$ cat config.mk
export PLATFORM = asap7
export DESIGN_NAME = fetch_unit_flat
export DESIGN_NICKNAME = d
export VERILOG_FILES = /design/src/rtl/fetch_unit_pkg.sv /design/src/rtl/fetch_unit_if.sv /design/src/rtl/fetch_q2_chk.sv /design/src/rtl/fetch_unit_q2.sv /design/src/rtl/fetch_unit.sv /design/src/flat_wrapper.sv
export SDC_FILE = /design/constraint.sdc
export NUM_CORES = 1
export LEC_CHECK = 0
export CAP_MARGIN = 30
export CORE_MARGIN = 1.2
export CORE_UTILIZATION = 50
export CORNER = BC
export CTS_CLUSTER_SIZE = 40
export DETAILED_ROUTE_END_ITERATION = 8
export DONT_BUFFER_PORTS = 1
export PLACE_DENSITY = 0.68
export SETUP_SLACK_MARGIN = 10.0
export SLEW_MARGIN = 20
export SYNTH_ARGS = -nofsm -noshare
export SYNTH_HDL_FRONTEND = slang
export SYNTH_SLANG_ARGS = --single-unit
$ cat constraint.sdc
# times in ps, capacitances in fF
create_clock -name i_clk -period 459 [get_ports i_clk]
set_input_delay 22.95 -clock i_clk [delete_from_list [all_inputs] [get_ports i_clk]]
set_output_delay 22.95 -clock i_clk [all_outputs]
set_load 1 [all_outputs]
$ cat src/rtl/fetch_unit_pkg.sv
// Shared CPU constants and types for the fetch stage: address/instruction widths,
// reset PC, HALT opcode and the {pc,instr} entry carried from fetch to decode.
package fetch_unit_pkg;

    localparam int PC_W    = 12;
    localparam int INSTR_W = 16;
    localparam int OP_W    = 4;

    localparam logic [PC_W-1:0] RESET_PC = 12'h000;
    localparam logic [PC_W-1:0] PC_ONE   = 12'h001;
    localparam logic [OP_W-1:0] HALT_OP  = 4'hF;

    typedef enum logic {
        ST_RUN  = 1'b0,
        ST_HALT = 1'b1
    } fetch_state_e;

    typedef struct packed {
        logic [PC_W-1:0]    pc;
        logic [INSTR_W-1:0] instr;
    } fetch_entry_t;

    function automatic logic [OP_W-1:0] opcode(input logic [INSTR_W-1:0] instr);
        return instr[15:12];
    endfunction

    function automatic logic is_halt(input logic [INSTR_W-1:0] instr);
        return opcode(instr) == HALT_OP;
    endfunction

endpackage

$ cat src/rtl/fetch_unit_if.sv
// Fetch-unit bus: instruction-memory address/data, branch redirect and the
// valid/ready fetch-to-decode channel. master = fetch unit, slave = CPU/memory side.
interface fetch_unit_if;
    import fetch_unit_pkg::*;

    logic [PC_W-1:0]    o_imem_pc;
    logic [INSTR_W-1:0] i_imem_instr;
    logic               i_redirect;
    logic [PC_W-1:0]    i_redirect_pc;
    logic               o_fd_valid;
    logic               i_fd_ready;
    logic [PC_W-1:0]    o_fd_pc;
    logic [INSTR_W-1:0] o_fd_instr;
    logic               o_halted;

    modport master (
        output o_imem_pc,
        input  i_imem_instr,
        input  i_redirect,
        input  i_redirect_pc,
        output o_fd_valid,
        input  i_fd_ready,
        output o_fd_pc,
        output o_fd_instr,
        output o_halted
    );

    modport slave (
        input  o_imem_pc,
        output i_imem_instr,
        output i_redirect,
        output i_redirect_pc,
        input  o_fd_valid,
        output i_fd_ready,
        input  o_fd_pc,
        input  o_fd_instr,
        input  o_halted
    );

endinterface

$ cat src/rtl/fetch_q2_chk.sv
// Protocol checker for the 2-entry fetch queue: a push into a full queue is only
// legal when the head leaves in the same cycle or the queue is being flushed.
module fetch_q2_chk (
    input logic i_clk,
    input logic i_reset,
    input logic i_push,
    input logic i_pop,
    input logic i_flush,
    input logic i_full
);

    a_no_overflow: assert property (@(posedge i_clk) disable iff (!i_reset)
        !(i_push && i_full && !i_pop && !i_flush));

endmodule

$ cat src/rtl/fetch_unit_q2.sv
// 2-entry shifting FIFO of {pc,instr}; the head always sits in the same register so
// the decode-facing outputs come straight from flops.
module fetch_q2
    import fetch_unit_pkg::*;
(
    input  logic         i_clk,
    input  logic         i_reset,
    input  logic         i_push,
    input  logic         i_pop,
    input  logic         i_flush,
    input  fetch_entry_t i_data,
    output fetch_entry_t o_head,
    output logic [1:0]   o_count,
    output logic         o_full,
    output logic         o_empty
);

    fetch_entry_t head_q, head_d;
    fetch_entry_t tail_q, tail_d;
    logic [1:0]   count_q, count_d;
    logic         pop_s;

    // Next-state for head/tail slots and occupancy
    always_comb begin
        head_d  = head_q;
        tail_d  = tail_q;
        count_d = count_q;
        pop_s   = i_pop & (count_q != 2'd0);
        if (i_flush) begin
            count_d = 2'd0;
        end else begin
            case ({i_push, pop_s})
                2'b10: begin
                    if (count_q == 2'd0) begin
                        head_d = i_data;
                    end else begin
                        tail_d = i_data;
                    end
                    count_d = count_q + 2'd1;
                end
                2'b01: begin
                    head_d  = tail_q;
                    count_d = count_q - 2'd1;
                end
                2'b11: begin
                    if (count_q == 2'd1) begin
                        head_d = i_data;
                    end else begin
                        head_d = tail_q;
                        tail_d = i_data;
                    end
                end
                default: begin
                    count_d = count_q;
                end
            endcase
        end
    end

    // Queue storage registers
    always_ff @(posedge i_clk or negedge i_reset) begin
        if (!i_reset) begin
            head_q  <= '0;
            tail_q  <= '0;
            count_q <= 2'd0;
        end else begin
            head_q  <= head_d;
            tail_q  <= tail_d;
            count_q <= count_d;
        end
    end

    assign o_head  = head_q;
    assign o_count = count_q;
    assign o_full  = (count_q == 2'd2);
    assign o_empty = (count_q == 2'd0);

    fetch_q2_chk u_chk (
        .i_clk   (i_clk),
        .i_reset (i_reset),
        .i_push  (i_push),
        .i_pop   (pop_s),
        .i_flush (i_flush),
        .i_full  (o_full)
    );

endmodule

$ cat src/rtl/fetch_unit.sv
// PC generator and fetch buffer: issues addresses to a 1-cycle sync-read instruction
// memory, queues returning {pc,instr} for decode, handles redirect flush and HALT.
module fetch_unit
    import fetch_unit_pkg::*;
(
    input  logic         i_clk,
    input  logic         i_reset,
    fetch_unit_if.master bus
);

    logic [PC_W-1:0] r_pc_q, r_pc_d;
    logic [PC_W-1:0] inflight_pc_q, inflight_pc_d;
    logic            inflight_q, inflight_d;
    fetch_state_e    state_q, state_d;

    fetch_entry_t    q_head_s;
    fetch_entry_t    push_data_s;
    logic [1:0]      q_count_s;
    logic            q_full_s;
    logic            q_empty_s;
    logic            pop_s;
    logic            push_s;
    logic            drop_s;
    logic            halt_push_s;
    logic [2:0]      occ_s;
    logic            issue_s;

    // Handshake, credit and capture decisions for this cycle
    always_comb begin
        pop_s             = !q_empty_s & bus.i_fd_ready;
        drop_s            = bus.i_redirect | (state_q == ST_HALT);
        push_s            = inflight_q & !drop_s;
        push_data_s.pc    = inflight_pc_q;
        push_data_s.instr = bus.i_imem_instr;
        halt_push_s       = push_s & is_halt(bus.i_imem_instr);
        // pop implies count >= 1, so the subtraction cannot wrap
        occ_s   = {1'b0, q_count_s} + {2'b00, inflight_q} - {2'b00, pop_s};
        issue_s = (state_q == ST_RUN) & !bus.i_redirect & !halt_push_s & (occ_s < 3'd2);
    end

    // PC, in-flight tracking and RUN/HALT next state
    always_comb begin
        r_pc_d        = r_pc_q;
        inflight_pc_d = inflight_pc_q;
        inflight_d    = issue_s;
        state_d       = state_q;
        if (bus.i_redirect) begin
            r_pc_d = bus.i_redirect_pc;
        end else if (issue_s) begin
            r_pc_d        = r_pc_q + PC_ONE;
            inflight_pc_d = r_pc_q;
        end else begin
            r_pc_d = r_pc_q;
        end
        case (state_q)
            ST_RUN: begin
                if (!bus.i_redirect && halt_push_s) begin
                    state_d = ST_HALT;
                end else begin
                    state_d = ST_RUN;
                end
            end
            ST_HALT: begin
                if (bus.i_redirect) begin
                    state_d = ST_RUN;
                end else begin
                    state_d = ST_HALT;
                end
            end
            default: begin
                state_d = ST_RUN;
            end
        endcase
    end

    // Fetch control registers
    always_ff @(posedge i_clk or negedge i_reset) begin
        if (!i_reset) begin
            r_pc_q        <= RESET_PC;
            inflight_pc_q <= RESET_PC;
            inflight_q    <= 1'b0;
            state_q       <= ST_RUN;
        end else begin
            r_pc_q        <= r_pc_d;
            inflight_pc_q <= inflight_pc_d;
            inflight_q    <= inflight_d;
            state_q       <= state_d;
        end
    end

    fetch_q2 u_q (
        .i_clk   (i_clk),
        .i_reset (i_reset),
        .i_push  (push_s),
        .i_pop   (pop_s),
        .i_flush (bus.i_redirect),
        .i_data  (push_data_s),
        .o_head  (q_head_s),
        .o_count (q_count_s),
        .o_full  (q_full_s),
        .o_empty (q_empty_s)
    );

    assign bus.o_imem_pc  = r_pc_q;
    assign bus.o_fd_valid = !q_empty_s;
    assign bus.o_fd_pc    = q_head_s.pc;
    assign bus.o_fd_instr = q_head_s.instr;
    assign bus.o_halted   = (state_q == ST_HALT);

endmodule
$ cat src/flat_wrapper.sv
// flat-port wrapper written by rule: the top's interface ports become plain ports
module fetch_unit_flat import fetch_unit_pkg::*;
  (i_clk, i_reset, bus_o_imem_pc, bus_i_imem_instr, bus_i_redirect, bus_i_redirect_pc, bus_o_fd_valid, bus_i_fd_ready, bus_o_fd_pc, bus_o_fd_instr, bus_o_halted);
  fetch_unit_if bus_i ();
  input  logic i_clk;
  input  logic i_reset;
  output wire logic [$bits(bus_i.o_imem_pc)-1:0] bus_o_imem_pc;
  input wire logic [$bits(bus_i.i_imem_instr)-1:0] bus_i_imem_instr;
  input wire logic [$bits(bus_i.i_redirect)-1:0] bus_i_redirect;
  input wire logic [$bits(bus_i.i_redirect_pc)-1:0] bus_i_redirect_pc;
  output wire logic [$bits(bus_i.o_fd_valid)-1:0] bus_o_fd_valid;
  input wire logic [$bits(bus_i.i_fd_ready)-1:0] bus_i_fd_ready;
  output wire logic [$bits(bus_i.o_fd_pc)-1:0] bus_o_fd_pc;
  output wire logic [$bits(bus_i.o_fd_instr)-1:0] bus_o_fd_instr;
  output wire logic [$bits(bus_i.o_halted)-1:0] bus_o_halted;
  assign bus_o_imem_pc = bus_i.o_imem_pc;
  assign bus_i.i_imem_instr = bus_i_imem_instr;
  assign bus_i.i_redirect = bus_i_redirect;
  assign bus_i.i_redirect_pc = bus_i_redirect_pc;
  assign bus_o_fd_valid = bus_i.o_fd_valid;
  assign bus_i.i_fd_ready = bus_i_fd_ready;
  assign bus_o_fd_pc = bus_i.o_fd_pc;
  assign bus_o_fd_instr = bus_i.o_fd_instr;
  assign bus_o_halted = bus_i.o_halted;
  fetch_unit u_core (.i_clk(i_clk), .i_reset(i_reset), .bus(bus_i));
endmodule
==> impl_results.html, run 1 <==
<table>
<tr><th>Metric</th><th>Value</th></tr>
<tr><th colspan="2">Run status</th></tr>
<tr><td>Status</td><td>finished clean</td></tr>
<tr><th colspan="2">Route</th></tr>
<tr><td>Number of violations reported at the end of detailed-routing iteration 0</td><td>78</td></tr>
<tr><td>Count of unresolved DRC violations after routing</td><td>0</td></tr>
<tr><td>M2 routed wirelength after detailed routing</td><td>448 µm</td></tr>
<tr><td>Detail Route M4 WL</td><td>approximately 130 µm</td></tr>
<tr><td>ANT nets after route</td><td>0</td></tr>
<tr><td>Via total after detailed routing</td><td>about 4400</td></tr>
<tr><td>Routed Wire Length</td><td>1180 µm</td></tr>
<tr><td>M3 Routed Length</td><td>538 µm</td></tr>
<tr><td>Drt via density</td><td>6.51</td></tr>
<tr><td>Post-DR wirelength/cell</td><td>1.76 µm</td></tr>
<tr><td>Count of TritonRoute iterations in the first routing pass</td><td>4</td></tr>
<tr><th colspan="2">Pwr</th></tr>
<tr><td>Overall power</td><td>0.000868 W</td></tr>
<tr><td>Internal power component</td><td>0.000597 W</td></tr>
<tr><td>Reported net switching power</td><td>0.000271 W</td></tr>
<tr><td>Peak ir drop on the vdd network</td><td>2980 µV</td></tr>
<tr><td>Leak</td><td>34.3 nW</td></tr>
<tr><td>Power per unit of standard cell area</td><td>11300 nW/µm²</td></tr>
<tr><td>Combinational Power Share</td><td>between 20 and 30%</td></tr>
<tr><td>Share of power burned in the clock network</td><td>a little under a quarter</td></tr>
<tr><td>Switching share of total power</td><td>a little under a third</td></tr>
<tr><td>Sequential power share</td><td>between 40% and 50%</td></tr>
<tr><th colspan="2">Timing</th></tr>
<tr><td>Max Slew Vio Count</td><td>0</td></tr>
<tr><td>Final setup viols</td><td>0</td></tr>
<tr><td>Share of the cycle needed by the critical path after routing</td><td>64.1%</td></tr>
<tr><td>Layout Skew</td><td>2.51 ps</td></tr>
<tr><td>Summed negative setup slack over all endpoints</td><td>0 ps</td></tr>
<tr><td>Slew at the pin closest to its max-slew limit</td><td>between 150 and 200 ps</td></tr>
<tr><td>Setup repair after global routing missed its margin</td><td>false</td></tr>
<tr><td>Final hold violation count</td><td>0</td></tr>
<tr><td>Worst path setup slack after routing</td><td>165 ps</td></tr>
<tr><td>Max Freq</td><td>3400 MHz</td></tr>
<tr><td>Slew HR</td><td>50.2%</td></tr>
<tr><td>Time the final worst path needs with I/O delays and setup</td><td>294 ps</td></tr>
<tr><th colspan="2">Worst setup path</th></tr>
<tr><td>Delay of the slowest cell on the worst path</td><td>63 ps</td></tr>
<tr><td>Type of element capturing the critical path</td><td>register</td></tr>
<tr><td>Critical path class</td><td>reg -&gt; reg</td></tr>
<tr><td>Critical Path Start Type</td><td>register</td></tr>
<tr><td>Register-to-register setup slack</td><td>165 ps</td></tr>
<tr><td>Arrival time of data at the critical path endpoint</td><td>339 ps</td></tr>
<tr><td>Worst path top cell family by delay</td><td>compound AO/OA/AOI/OAI gates</td></tr>
<tr><td>Critical path data required time</td><td>504 ps</td></tr>
<tr><td>Critical path's slowest cell</td><td>DFFASRHQNx1_ASAP7_75t_R</td></tr>
<tr><td>Critical-path cell list</td><td>OAI21x1 &gt; OA21x2 &gt; OR2x2 &gt; INVx4 &gt; AND2x2 &gt; AO222x2 &gt; BUFx2</td></tr>
<tr><td>Buffers &amp; Inverters on Critical Path</td><td>2</td></tr>
<tr><td>Max Fanout on Critical Path</td><td>24</td></tr>
<tr><th colspan="2">Place</th></tr>
<tr><td>GPL Wtd Cong</td><td>approximately 0.54</td></tr>
<tr><td>Port Buffers</td><td>0</td></tr>
<tr><td>Total half-perimeter wirelength after legalization and detailed placement</td><td>a little under 800 µm</td></tr>
<tr><td>Setup Slack @ Placement</td><td>183 ps</td></tr>
<tr><td>Total placed cells including tap cells</td><td>around 570</td></tr>
<tr><th colspan="2">Die</th></tr>
<tr><td>Die boundary width</td><td>13.8 µm</td></tr>
<tr><td>Die outline area</td><td>191 µm²</td></tr>
<tr><td>Initial core utilization</td><td>a little over 50%</td></tr>
<tr><td>Placeable core region</td><td>126 µm²</td></tr>
<tr><td>Die height</td><td>13.8 µm</td></tr>
<tr><td>Number of primary I/O pins</td><td>between 70 and 80</td></tr>
<tr><td>Row cnt</td><td>41</td></tr>
<tr><th colspan="2">Synth</th></tr>
<tr><td>Largest cells by area after synthesis</td><td>DFFASRHQNx1_ASAP7_75t_R, AO21x1_ASAP7_75t_R, NAND2x1_ASAP7_75t_R, OA31x2_ASAP7_75t_R, NOR2x1_ASAP7_75t_R</td></tr>
<tr><td>Syn avg cell area</td><td>0.149 µm²</td></tr>
<tr><td>Share of synthesized area occupied by flip-flops and latches</td><td>48.9%</td></tr>
<tr><td>Post-synthesis async set-or-reset flop share</td><td>100%</td></tr>
<tr><td>Ys Warns</td><td>1</td></tr>
<tr><td>Synthesized flop and latch total</td><td>84</td></tr>
<tr><td>Yosys top cell by area</td><td>DFFASRHQNx1_ASAP7_75t_R</td></tr>
<tr><td>Share of the synthesized area in the top cell type</td><td>48.9%</td></tr>
<tr><td>Number of distinct library cell variants in the gate-level netlist after synthesis</td><td>27</td></tr>
<tr><td>Post-Synthesis Cells</td><td>438</td></tr>
<tr><td>Cell Area, Synth</td><td>65.2 µm²</td></tr>
<tr><td>Post-synth top flop</td><td>DFFASRHQNx1_ASAP7_75t_R</td></tr>
<tr><th colspan="2">CTS</th></tr>
<tr><td>Clock tree root driver cell</td><td>BUFx4_ASAP7_75t_R</td></tr>
<tr><td>Later-pin clock latency in the skew report</td><td>47 ps</td></tr>
<tr><td>Cts bufs inserted</td><td>9</td></tr>
<tr><td>TritonCTS clock tree</td><td>built</td></tr>
<tr><td>Number of setup buffers added after CTS</td><td>0</td></tr>
<tr><td>Clock-pin slew on the worst setup and hold paths</td><td>18 ps</td></tr>
<tr><td>Max Root-Sink Buffers</td><td>2</td></tr>
<tr><td>TritonCTS sink count</td><td>84</td></tr>
<tr><td>Depth of the CTS H-tree</td><td>3</td></tr>
<tr><th colspan="2">Global route</th></tr>
<tr><td>Final global-route overflow total</td><td>0</td></tr>
<tr><td>Global-route wire length before repair</td><td>1950 µm</td></tr>
<tr><td>Combined global-route utilization of all metal layers</td><td>7.72%</td></tr>
<tr><td>Maximum number of pins on one net before global-route repair</td><td>between 60 and 70</td></tr>
<tr><td>Number of global-route vias before repair</td><td>approximately 4000</td></tr>
<tr><th colspan="2">Cells and area</th></tr>
<tr><td>Synthesis-to-finish area growth</td><td>17.4%</td></tr>
<tr><td>Commonest non-fill, non-tap cells in the layout</td><td>DFFASRHQNx1_ASAP7_75t_R, TIEHIx1_ASAP7_75t_R, BUFx2_ASAP7_75t_R</td></tr>
<tr><td># nets final</td><td>615</td></tr>
<tr><td>Area used by sequential logic in the layout</td><td>31.8 µm²</td></tr>
<tr><td>Share of final-layout standard cells stronger than drive strength 1</td><td>29.9%</td></tr>
<tr><td>Count of inserted antenna diode cells</td><td>0</td></tr>
<tr><td>Area of the multi-input gates</td><td>~28 µm²</td></tr>
<tr><td>Final core utilization</td><td>60.9%</td></tr>
<tr><td>Non-filler instance count after layout</td><td>670</td></tr>
<tr><td>Filler cell count</td><td>around 670</td></tr>
<tr><th colspan="2">Flow run</th></tr>
<tr><td>Max-capacitance violation count</td><td>0</td></tr>
<tr><th colspan="2">Min path</th></tr>
<tr><td>Kind of path behind the tightest hold check</td><td>in -&gt; async</td></tr>
</table>
[cell usage after synthesis, types with 6 or more instances]
cell type / number
NAND2x1_ASAP7_75t_R: 44
AOI21x1_ASAP7_75t_R: 16
DFFASRHQNx1_ASAP7_75t_R: 84
OA211x2_ASAP7_75t_R: 12
OAI21x1_ASAP7_75t_R: 14
OA31x2_ASAP7_75t_R: 16
BUFx6f_ASAP7_75t_R: 6
BUFx3_ASAP7_75t_R: 8
BUFx2_ASAP7_75t_R: 18
OR3x1_ASAP7_75t_R: 8
AO21x1_ASAP7_75t_R: 47
AND3x1_ASAP7_75t_R: 14
OA21x2_ASAP7_75t_R: 18
NOR2x1_ASAP7_75t_R: 35
AND2x2_ASAP7_75t_R: 21
INVx1_ASAP7_75t_R: 49
AO32x1_ASAP7_75t_R: 6
[metrics by stage]
stage	cell area [µm²]	hold slack (ps)
global route	76.5	0.0422
detailed placement	68.4	9.86
finish	76.5	0.766
floorplan	68.8	6.05
global placement	68.4	9.17
CTS	76.3	0.0277
[state kept, by name, summed over array words and instances, names as in the netlist]
| name | count |
|---|---|
| u_core.inflight_pc_q | 12 |
| u_core.inflight_q | 1 |
| u_core.bus.o_halted | 1 |
| u_core.u_q.tail_q | 28 |
| u_core.u_q.o_head | 28 |
| u_core.u_q.o_count | 2 |
| u_core.bus.o_imem_pc | 12 |
[worst min-delay path, cell delays in order]
cell and delay [ps]:
BUFx2_ASAP7_75t_R 10, BUFx2_ASAP7_75t_R 12, BUFx8_ASAP7_75t_R 23
[routing by layer]
metal / up-vias / part of all wire [%] / global-route usage [%]
M1: 1662 / - / -
M2: 2365 / 38 / 18.1
M3: 288 / 46 / 14.1
M4: 49 / 11 / 2.57
M5: 0 / 5.3 / 3.56
M6: 0 / 0 / 0
M7: - / 0 / 0
[cell type report]
type / count / area share, %
multi-input combinational: 271 / 36.8
timing repair buffer: 83 / 8.06
tie: 84 / 4.80
sequential: 84 / 41.6
tap: 82 / 3.13
inverter: 50 / 2.92
clock inverter: 2 / 0.191
clock buffer: 14 / 2.44
[power groups by stage]
| stage | registers (W) | clock network [W] | logic (W) |
|---|---|---|---|
| after detailed placement | 0.000421 | 0 | 0.000213 |
| after floorplan | 0.000414 | 0 | 0.000205 |
| after global routing | 0.000419 | 0.000208 | 0.000271 |
| after CTS | 0.000414 | 0.000201 | 0.000256 |
| after global placement | 0.000420 | 0 | 0.000211 |
| final | 0.000414 | 0.000198 | 0.000256 |
[repair_timing]
item                                    CTS  global route
endpoints found under the setup margin    0             0
hold buffers                             79             3
endpoints found under the hold margin   131             3
[worst paths after layout]
check	depth (start not counted)	end	startpoint
setup / recovery	7	u_core.bus.o_imem_pc[1]	u_core.u_q.o_count[0]
hold / removal	3	u_core.u_q.tail_q[5]	i_reset
setup reg to reg	7	u_core.bus.o_imem_pc[1]	u_core.u_q.o_count[0]
hold reg to reg	1	u_core.u_q.tail_q[20]	u_core.u_q.tail_q[20]
max in group asynchronous	4	u_core.u_q.o_head[24]	i_reset
min in group i_clk	3	u_core.bus.o_imem_pc[1]	bus_i_redirect_pc[1]
[kinds of logic after synthesis]
group	synth area share, %
flops	48.9
xor+xnor	0.492
compound gates	24.3
other cells	0.0671
buf+inv	7.85
simple gates	18.5
Power figures use the tool's default switching activity.
==> run 2: changes to the inputs <==
--- a/config.mk
+++ b/config.mk
@@ -5,6 +5,7 @@
 export SDC_FILE = /design/constraint.sdc
 export NUM_CORES = 1
 export LEC_CHECK = 0
+export ABC_AREA = 1
 export CAP_MARGIN = 30
 export CORE_MARGIN = 1.2
 export CORE_UTILIZATION = 50
==> constraint.sdc (replaced) <==
# times in ps, capacitances in fF
create_clock -name i_clk -period 300 [get_ports i_clk]
set_input_delay 15 -clock i_clk [delete_from_list [all_inputs] [get_ports i_clk]]
set_output_delay 15 -clock i_clk [all_outputs]
set_load 1 [all_outputs]
==> run 2 against run 1 <==
Effect of this change: the run now ends with negative hold slack unresolved; critical path type unchanged; highest routed layer unchanged; critical path depth up 2; sequential share of layout area down 3.5 points; utilization up 0.23 points; non-clock buffer count up 32; final area up 9.3%; clock power up 46%; sequential power up 98%.
==> impl_results.html, run 2 <==
<table>
<tr><th>Metric</th><th>Value</th></tr>
<tr><th colspan="2">Pwr</th></tr>
<tr><td>Leak</td><td>37.6 nW (+9.6%)</td></tr>
<tr><td>Reported net switching power</td><td>0.000883 W (+230%)</td></tr>
<tr><td>Internal power component</td><td>0.00127 W (+110%)</td></tr>
<tr><td>Sequential power share</td><td>38.0% (-9.7 points)</td></tr>
<tr><td>Share of power burned in the clock network</td><td>13.4% (-9.4 points)</td></tr>
<tr><td>Power per unit of standard cell area</td><td>25700 nW/µm² (+130%)</td></tr>
<tr><td>Peak ir drop on the vdd network</td><td>7030 µV (+140%)</td></tr>
<tr><td>Switching share of total power</td><td>41.1% (+9.9 points)</td></tr>
<tr><td>Combinational Power Share</td><td>48.6% (+19 points)</td></tr>
<tr><th colspan="2">Synth</th></tr>
<tr><td>Most frequent cells after synthesis</td><td>OAI21x1_ASAP7_75t_R, DFFASRHQNx1_ASAP7_75t_R, INVx1_ASAP7_75t_R, NOR2x1_ASAP7_75t_R, AO21x1_ASAP7_75t_R</td></tr>
<tr><td>Share of synthesized area occupied by flip-flops and latches</td><td>45.6% (-3.2 points)</td></tr>
<tr><td>Library cell with the highest instance count after synthesis</td><td>OAI21x1_ASAP7_75t_R</td></tr>
<tr><td>Post-Synthesis Cells</td><td>498 (+14%)</td></tr>
<tr><td>Synthesized flop and latch total</td><td>84 (unchanged)</td></tr>
<tr><td>Syn avg cell area</td><td>0.140 µm² (-5.8%)</td></tr>
<tr><td>Number of distinct library cell variants in the gate-level netlist after synthesis</td><td>27 (unchanged)</td></tr>
<tr><td>Largest cells by area after synthesis</td><td>DFFASRHQNx1_ASAP7_75t_R, OAI21x1_ASAP7_75t_R, NOR2x1_ASAP7_75t_R, AO21x1_ASAP7_75t_R, INVx1_ASAP7_75t_R</td></tr>
<tr><td>Yosys top cell by area</td><td>DFFASRHQNx1_ASAP7_75t_R</td></tr>
<tr><td>Post-synth top flop</td><td>DFFASRHQNx1_ASAP7_75t_R</td></tr>
<tr><td>Cell Area, Synth</td><td>69.8 µm² (+7.1%)</td></tr>
<tr><td>Share of the synthesized area in the top cell type</td><td>45.6% (-3.2 points)</td></tr>
<tr><td>Post-synthesis async set-or-reset flop share</td><td>100% (unchanged)</td></tr>
<tr><td>Ys Warns</td><td>1 (unchanged)</td></tr>
<tr><th colspan="2">Cells and area</th></tr>
<tr><td>Synthesis-to-finish area growth</td><td>19.8%</td></tr>
<tr><td>Commonest non-fill, non-tap cells in the layout</td><td>BUFx2_ASAP7_75t_R, OAI21x1_ASAP7_75t_R, DFFASRHQNx1_ASAP7_75t_R, TIEHIx1_ASAP7_75t_R</td></tr>
<tr><td>Area of all placed cells without fillers</td><td>83.6 µm² (+9.3%)</td></tr>
<tr><td>Leading cell type in the layout, fill and taps excluded</td><td>BUFx2_ASAP7_75t_R</td></tr>
<tr><td>Share of final-layout standard cells stronger than drive strength 1</td><td>26.9% (-3.0 points)</td></tr>
<tr><td>Count of inserted antenna diode cells</td><td>0 (unchanged)</td></tr>
<tr><td># nets final</td><td>711 (+16%)</td></tr>
<tr><th colspan="2">Place</th></tr>
<tr><td>Port Buffers</td><td>0 (unchanged)</td></tr>
<tr><td>Post-placement cell area</td><td>73.6 µm² (+7.5%)</td></tr>
<tr><td>Total half-perimeter wirelength after legalization and detailed placement</td><td>860 µm (+9.3%)</td></tr>
<tr><td>GPL Wtd Cong</td><td>0.525 (-3.7%)</td></tr>
<tr><td>Setup Slack @ Placement</td><td>68.9 ps (-114 ps)</td></tr>
<tr><th colspan="2">Route</th></tr>
<tr><td>ANT nets after route</td><td>0 (unchanged)</td></tr>
<tr><td>Post-DR wirelength/cell</td><td>1.71 µm (-2.6%)</td></tr>
<tr><td>M3 Routed Length</td><td>634 µm (+18%)</td></tr>
<tr><td>Max Used Layer</td><td>M5</td></tr>
<tr><td>Detail Route M4 WL</td><td>138 µm (+7.0%)</td></tr>
<tr><td>Drt via density</td><td>6.16 (-5.4%)</td></tr>
<tr><td>Number of violations reported at the end of detailed-routing iteration 0</td><td>87 (+12%)</td></tr>
<tr><td>Count of unresolved DRC violations after routing</td><td>0 (unchanged)</td></tr>
<tr><td>Count of TritonRoute iterations in the first routing pass</td><td>4 (unchanged)</td></tr>
<tr><td>Routed Wire Length</td><td>1320 µm (+12%)</td></tr>
<tr><td>M2 routed wirelength after detailed routing</td><td>480 µm (+7.1%)</td></tr>
<tr><td>Via total after detailed routing</td><td>4747 (+8.8%)</td></tr>
<tr><th colspan="2">Global route</th></tr>
<tr><td>Maximum number of pins on one net before global-route repair</td><td>85 (+29%)</td></tr>
<tr><td>Global-route wire length before repair</td><td>2210 µm (+14%)</td></tr>
<tr><td>Final global-route overflow total</td><td>0 (unchanged)</td></tr>
<tr><td>Number of global-route vias before repair</td><td>4609 (+15%)</td></tr>
<tr><td>Combined global-route utilization of all metal layers</td><td>8.58% (+0.86 points)</td></tr>
<tr><th colspan="2">Worst setup path</th></tr>
<tr><td>Critical path's slowest cell</td><td>DFFASRHQNx1_ASAP7_75t_R</td></tr>
<tr><td>Critical-path cell list</td><td>NAND2x2 &gt; NAND2x2 &gt; INVx2 &gt; AO21x1 &gt; BUFx3 &gt; NOR2x1 &gt; BUFx2 &gt; OAI21x1 &gt; BUFx2</td></tr>
<tr><td>Type of element capturing the critical path</td><td>register</td></tr>
<tr><td>Register-to-register setup slack</td><td>42 ps (-123 ps)</td></tr>
<tr><td>Max Fanout on Critical Path</td><td>10 (-58%)</td></tr>
<tr><td>Worst reg2reg path depth</td><td>9 (+2)</td></tr>
<tr><td>Critical path class</td><td>reg -&gt; reg</td></tr>
<tr><td>Delay of the slowest cell on the worst path</td><td>65 ps (+3 ps)</td></tr>
<tr><td>Reg2reg start</td><td>u_core.u_q.o_count[0]</td></tr>
<tr><td>Arrival time of data at the critical path endpoint</td><td>292 ps (-47 ps)</td></tr>
<tr><td>Critical Path Start Type</td><td>register</td></tr>
<tr><td>Critical path data required time</td><td>335 ps (-170 ps)</td></tr>
<tr><td>Capture instance of the worst register-to-register path</td><td>u_core.u_q.o_head[9]</td></tr>
<tr><th colspan="2">Timing</th></tr>
<tr><td>Slew at the pin closest to its max-slew limit</td><td>195 ps (+35.4 ps)</td></tr>
<tr><td>Share of the cycle needed by the critical path after routing</td><td>85.9% (+22 points)</td></tr>
<tr><td>Summed negative setup slack over all endpoints</td><td>0 ps (unchanged)</td></tr>
<tr><td>Max Slew Vio Count</td><td>0 (unchanged)</td></tr>
<tr><td>Max Freq</td><td>3880 MHz (+14%)</td></tr>
<tr><td>Setup repair after global routing missed its margin</td><td>false</td></tr>
<tr><td>Slew HR</td><td>39.1% (-11 points)</td></tr>
<tr><td>Final hold violation count</td><td>2 (+2)</td></tr>
<tr><td>Worst path setup slack after routing</td><td>42.2 ps (-123 ps)</td></tr>
<tr><td>Time the final worst path needs with I/O delays and setup</td><td>258 ps (-36.4 ps)</td></tr>
<tr><td>Fin Hold WS</td><td>-0.0883 ps (-0.854 ps)</td></tr>
<tr><td>Layout Skew</td><td>2.65 ps (+0.132 ps)</td></tr>
<tr><td>Final setup viols</td><td>0 (unchanged)</td></tr>
<tr><th colspan="2">CTS</th></tr>
<tr><td>Number of buffers added to fix hold violations after cts</td><td>109 (+38%)</td></tr>
<tr><td>Cts bufs inserted</td><td>9 (unchanged)</td></tr>
<tr><td>TritonCTS clock tree</td><td>built</td></tr>
<tr><td>Clock tree root driver cell</td><td>BUFx4_ASAP7_75t_R</td></tr>
<tr><td>Clock-pin slew on the worst setup and hold paths</td><td>18 ps (about the same)</td></tr>
<tr><td>Depth of the CTS H-tree</td><td>3 (unchanged)</td></tr>
<tr><td>Max Root-Sink Buffers</td><td>2 (unchanged)</td></tr>
<tr><td>TritonCTS sink count</td><td>84 (unchanged)</td></tr>
<tr><td>Later-pin clock latency in the skew report</td><td>47 ps (about the same)</td></tr>
<tr><td>Number of setup buffers added after CTS</td><td>0 (unchanged)</td></tr>
<tr><th colspan="2">Min path</th></tr>
<tr><td>Kind of path behind the tightest hold check</td><td>in -&gt; async</td></tr>
<tr><th colspan="2">Die</th></tr>
<tr><td>Row cnt</td><td>43 (+4.9%)</td></tr>
<tr><td>Number of primary I/O pins</td><td>74 (unchanged)</td></tr>
<tr><td>Initial core utilization</td><td>51.1% (-0.84 points)</td></tr>
<tr><td>Placeable core region</td><td>137 µm² (+8.9%)</td></tr>
<tr><td>Die outline area</td><td>202 µm² (+5.9%)</td></tr>
<tr><td>Die boundary width</td><td>14.2 µm (+2.9%)</td></tr>
<tr><td>Die height</td><td>14.2 µm (+2.9%)</td></tr>
<tr><th colspan="2">Run status</th></tr>
<tr><td>Status</td><td>finished with violations</td></tr>
<tr><td>Violations in the final reports</td><td>negative hold slack</td></tr>
<tr><th colspan="2">Flow run</th></tr>
<tr><td>Max-capacitance violation count</td><td>0 (unchanged)</td></tr>
</table>
## run 2: cell types whose count changed after synthesis, sizes merged, moves of 12 or more
cell / delta
NOR2: +39
OA211: -12
OA31: -16
INV: +28
OA21: -17
OAI21: +86
NAND2: -15
## run 2: critical path: cells and delay by family (launching register included)
family	cells	cell delay, ps
compound gates	2	53
buf+inv	4	73
flops	1	65
simple gates	3	48
## run 2: power by group through the flow
stage                     registers, W  logic (W)  clock network (W)
final                         0.000818    0.00105           0.000289
after global placement        0.000827   0.000920                  0
after CTS                     0.000819    0.00105           0.000294
after detailed placement      0.000831   0.000931                  0
after global routing          0.000831    0.00111           0.000305
after floorplan               0.000807   0.000916                  0
## run 2: cell type report
class	count	area, µm²
fillers	718	53.1
flip-flops and latches	84	31.8
multi-input cells	307	31.2
repair buffers	115	8.79
tie cells	84	3.67
inverters	78	3.66
well taps	86	2.51
clock buffers	16	1.90
## run 2: how the worst max path moves through the flow
| stage | slack, ps | cells past startpoint | end | start |
|---|---|---|---|---|
| 6_report | 42 | 9 | u_core.u_q.o_head[9] | u_core.u_q.o_count[0] |
| 4_1_cts | 43 | 9 | u_core.u_q.o_head[11] | u_core.u_q.o_count[0] |
| 3_5_place_dp | 69 | 7 | u_core.u_q.o_head[8] | u_core.u_q.o_count[0] |
| 2_1_floorplan | 121 | 8 | u_core.bus.o_imem_pc[1] | u_core.bus.o_halted |
| 3_3_place_gp | 74 | 7 | u_core.u_q.o_head[11] | u_core.u_q.o_count[0] |
| 5_1_grt | 31 | 9 | u_core.u_q.o_head[6] | u_core.u_q.o_count[0] |
## run 2: cell families after synthesis
kind of cell | share of synthesized area, %
compound gates | 25.0
other cells | 0.0627
flops | 45.6
buf+inv | 9.59
simple gates | 18.5
xor+xnor | 1.15
## run 2: per-layer routing
metal	GRT usage, %	vias up
M5	3.38	0
M7	0	-
M6	0	0
M3	16.9	258
M4	3.02	57
M2	18.9	2593
M1	-	1839
## run 2: per-stage QoR
| step | utilization [%] | total power, W | hold slack, ps | cells |
|---|---|---|---|---|
| CTS | 61.2 | 0.00216 | 0.0273 | 770 |
| floorplan | - | 0.00172 | -1.90 | 581 |
| global route | 61.2 | 0.00224 | 0.894 | 770 |
| global placement | 53.8 | 0.00175 | 5.95 | 645 |
| detailed placement | 53.8 | 0.00176 | 5.96 | 645 |
| finish | 61.2 | 0.00215 | -0.0883 | 770 |
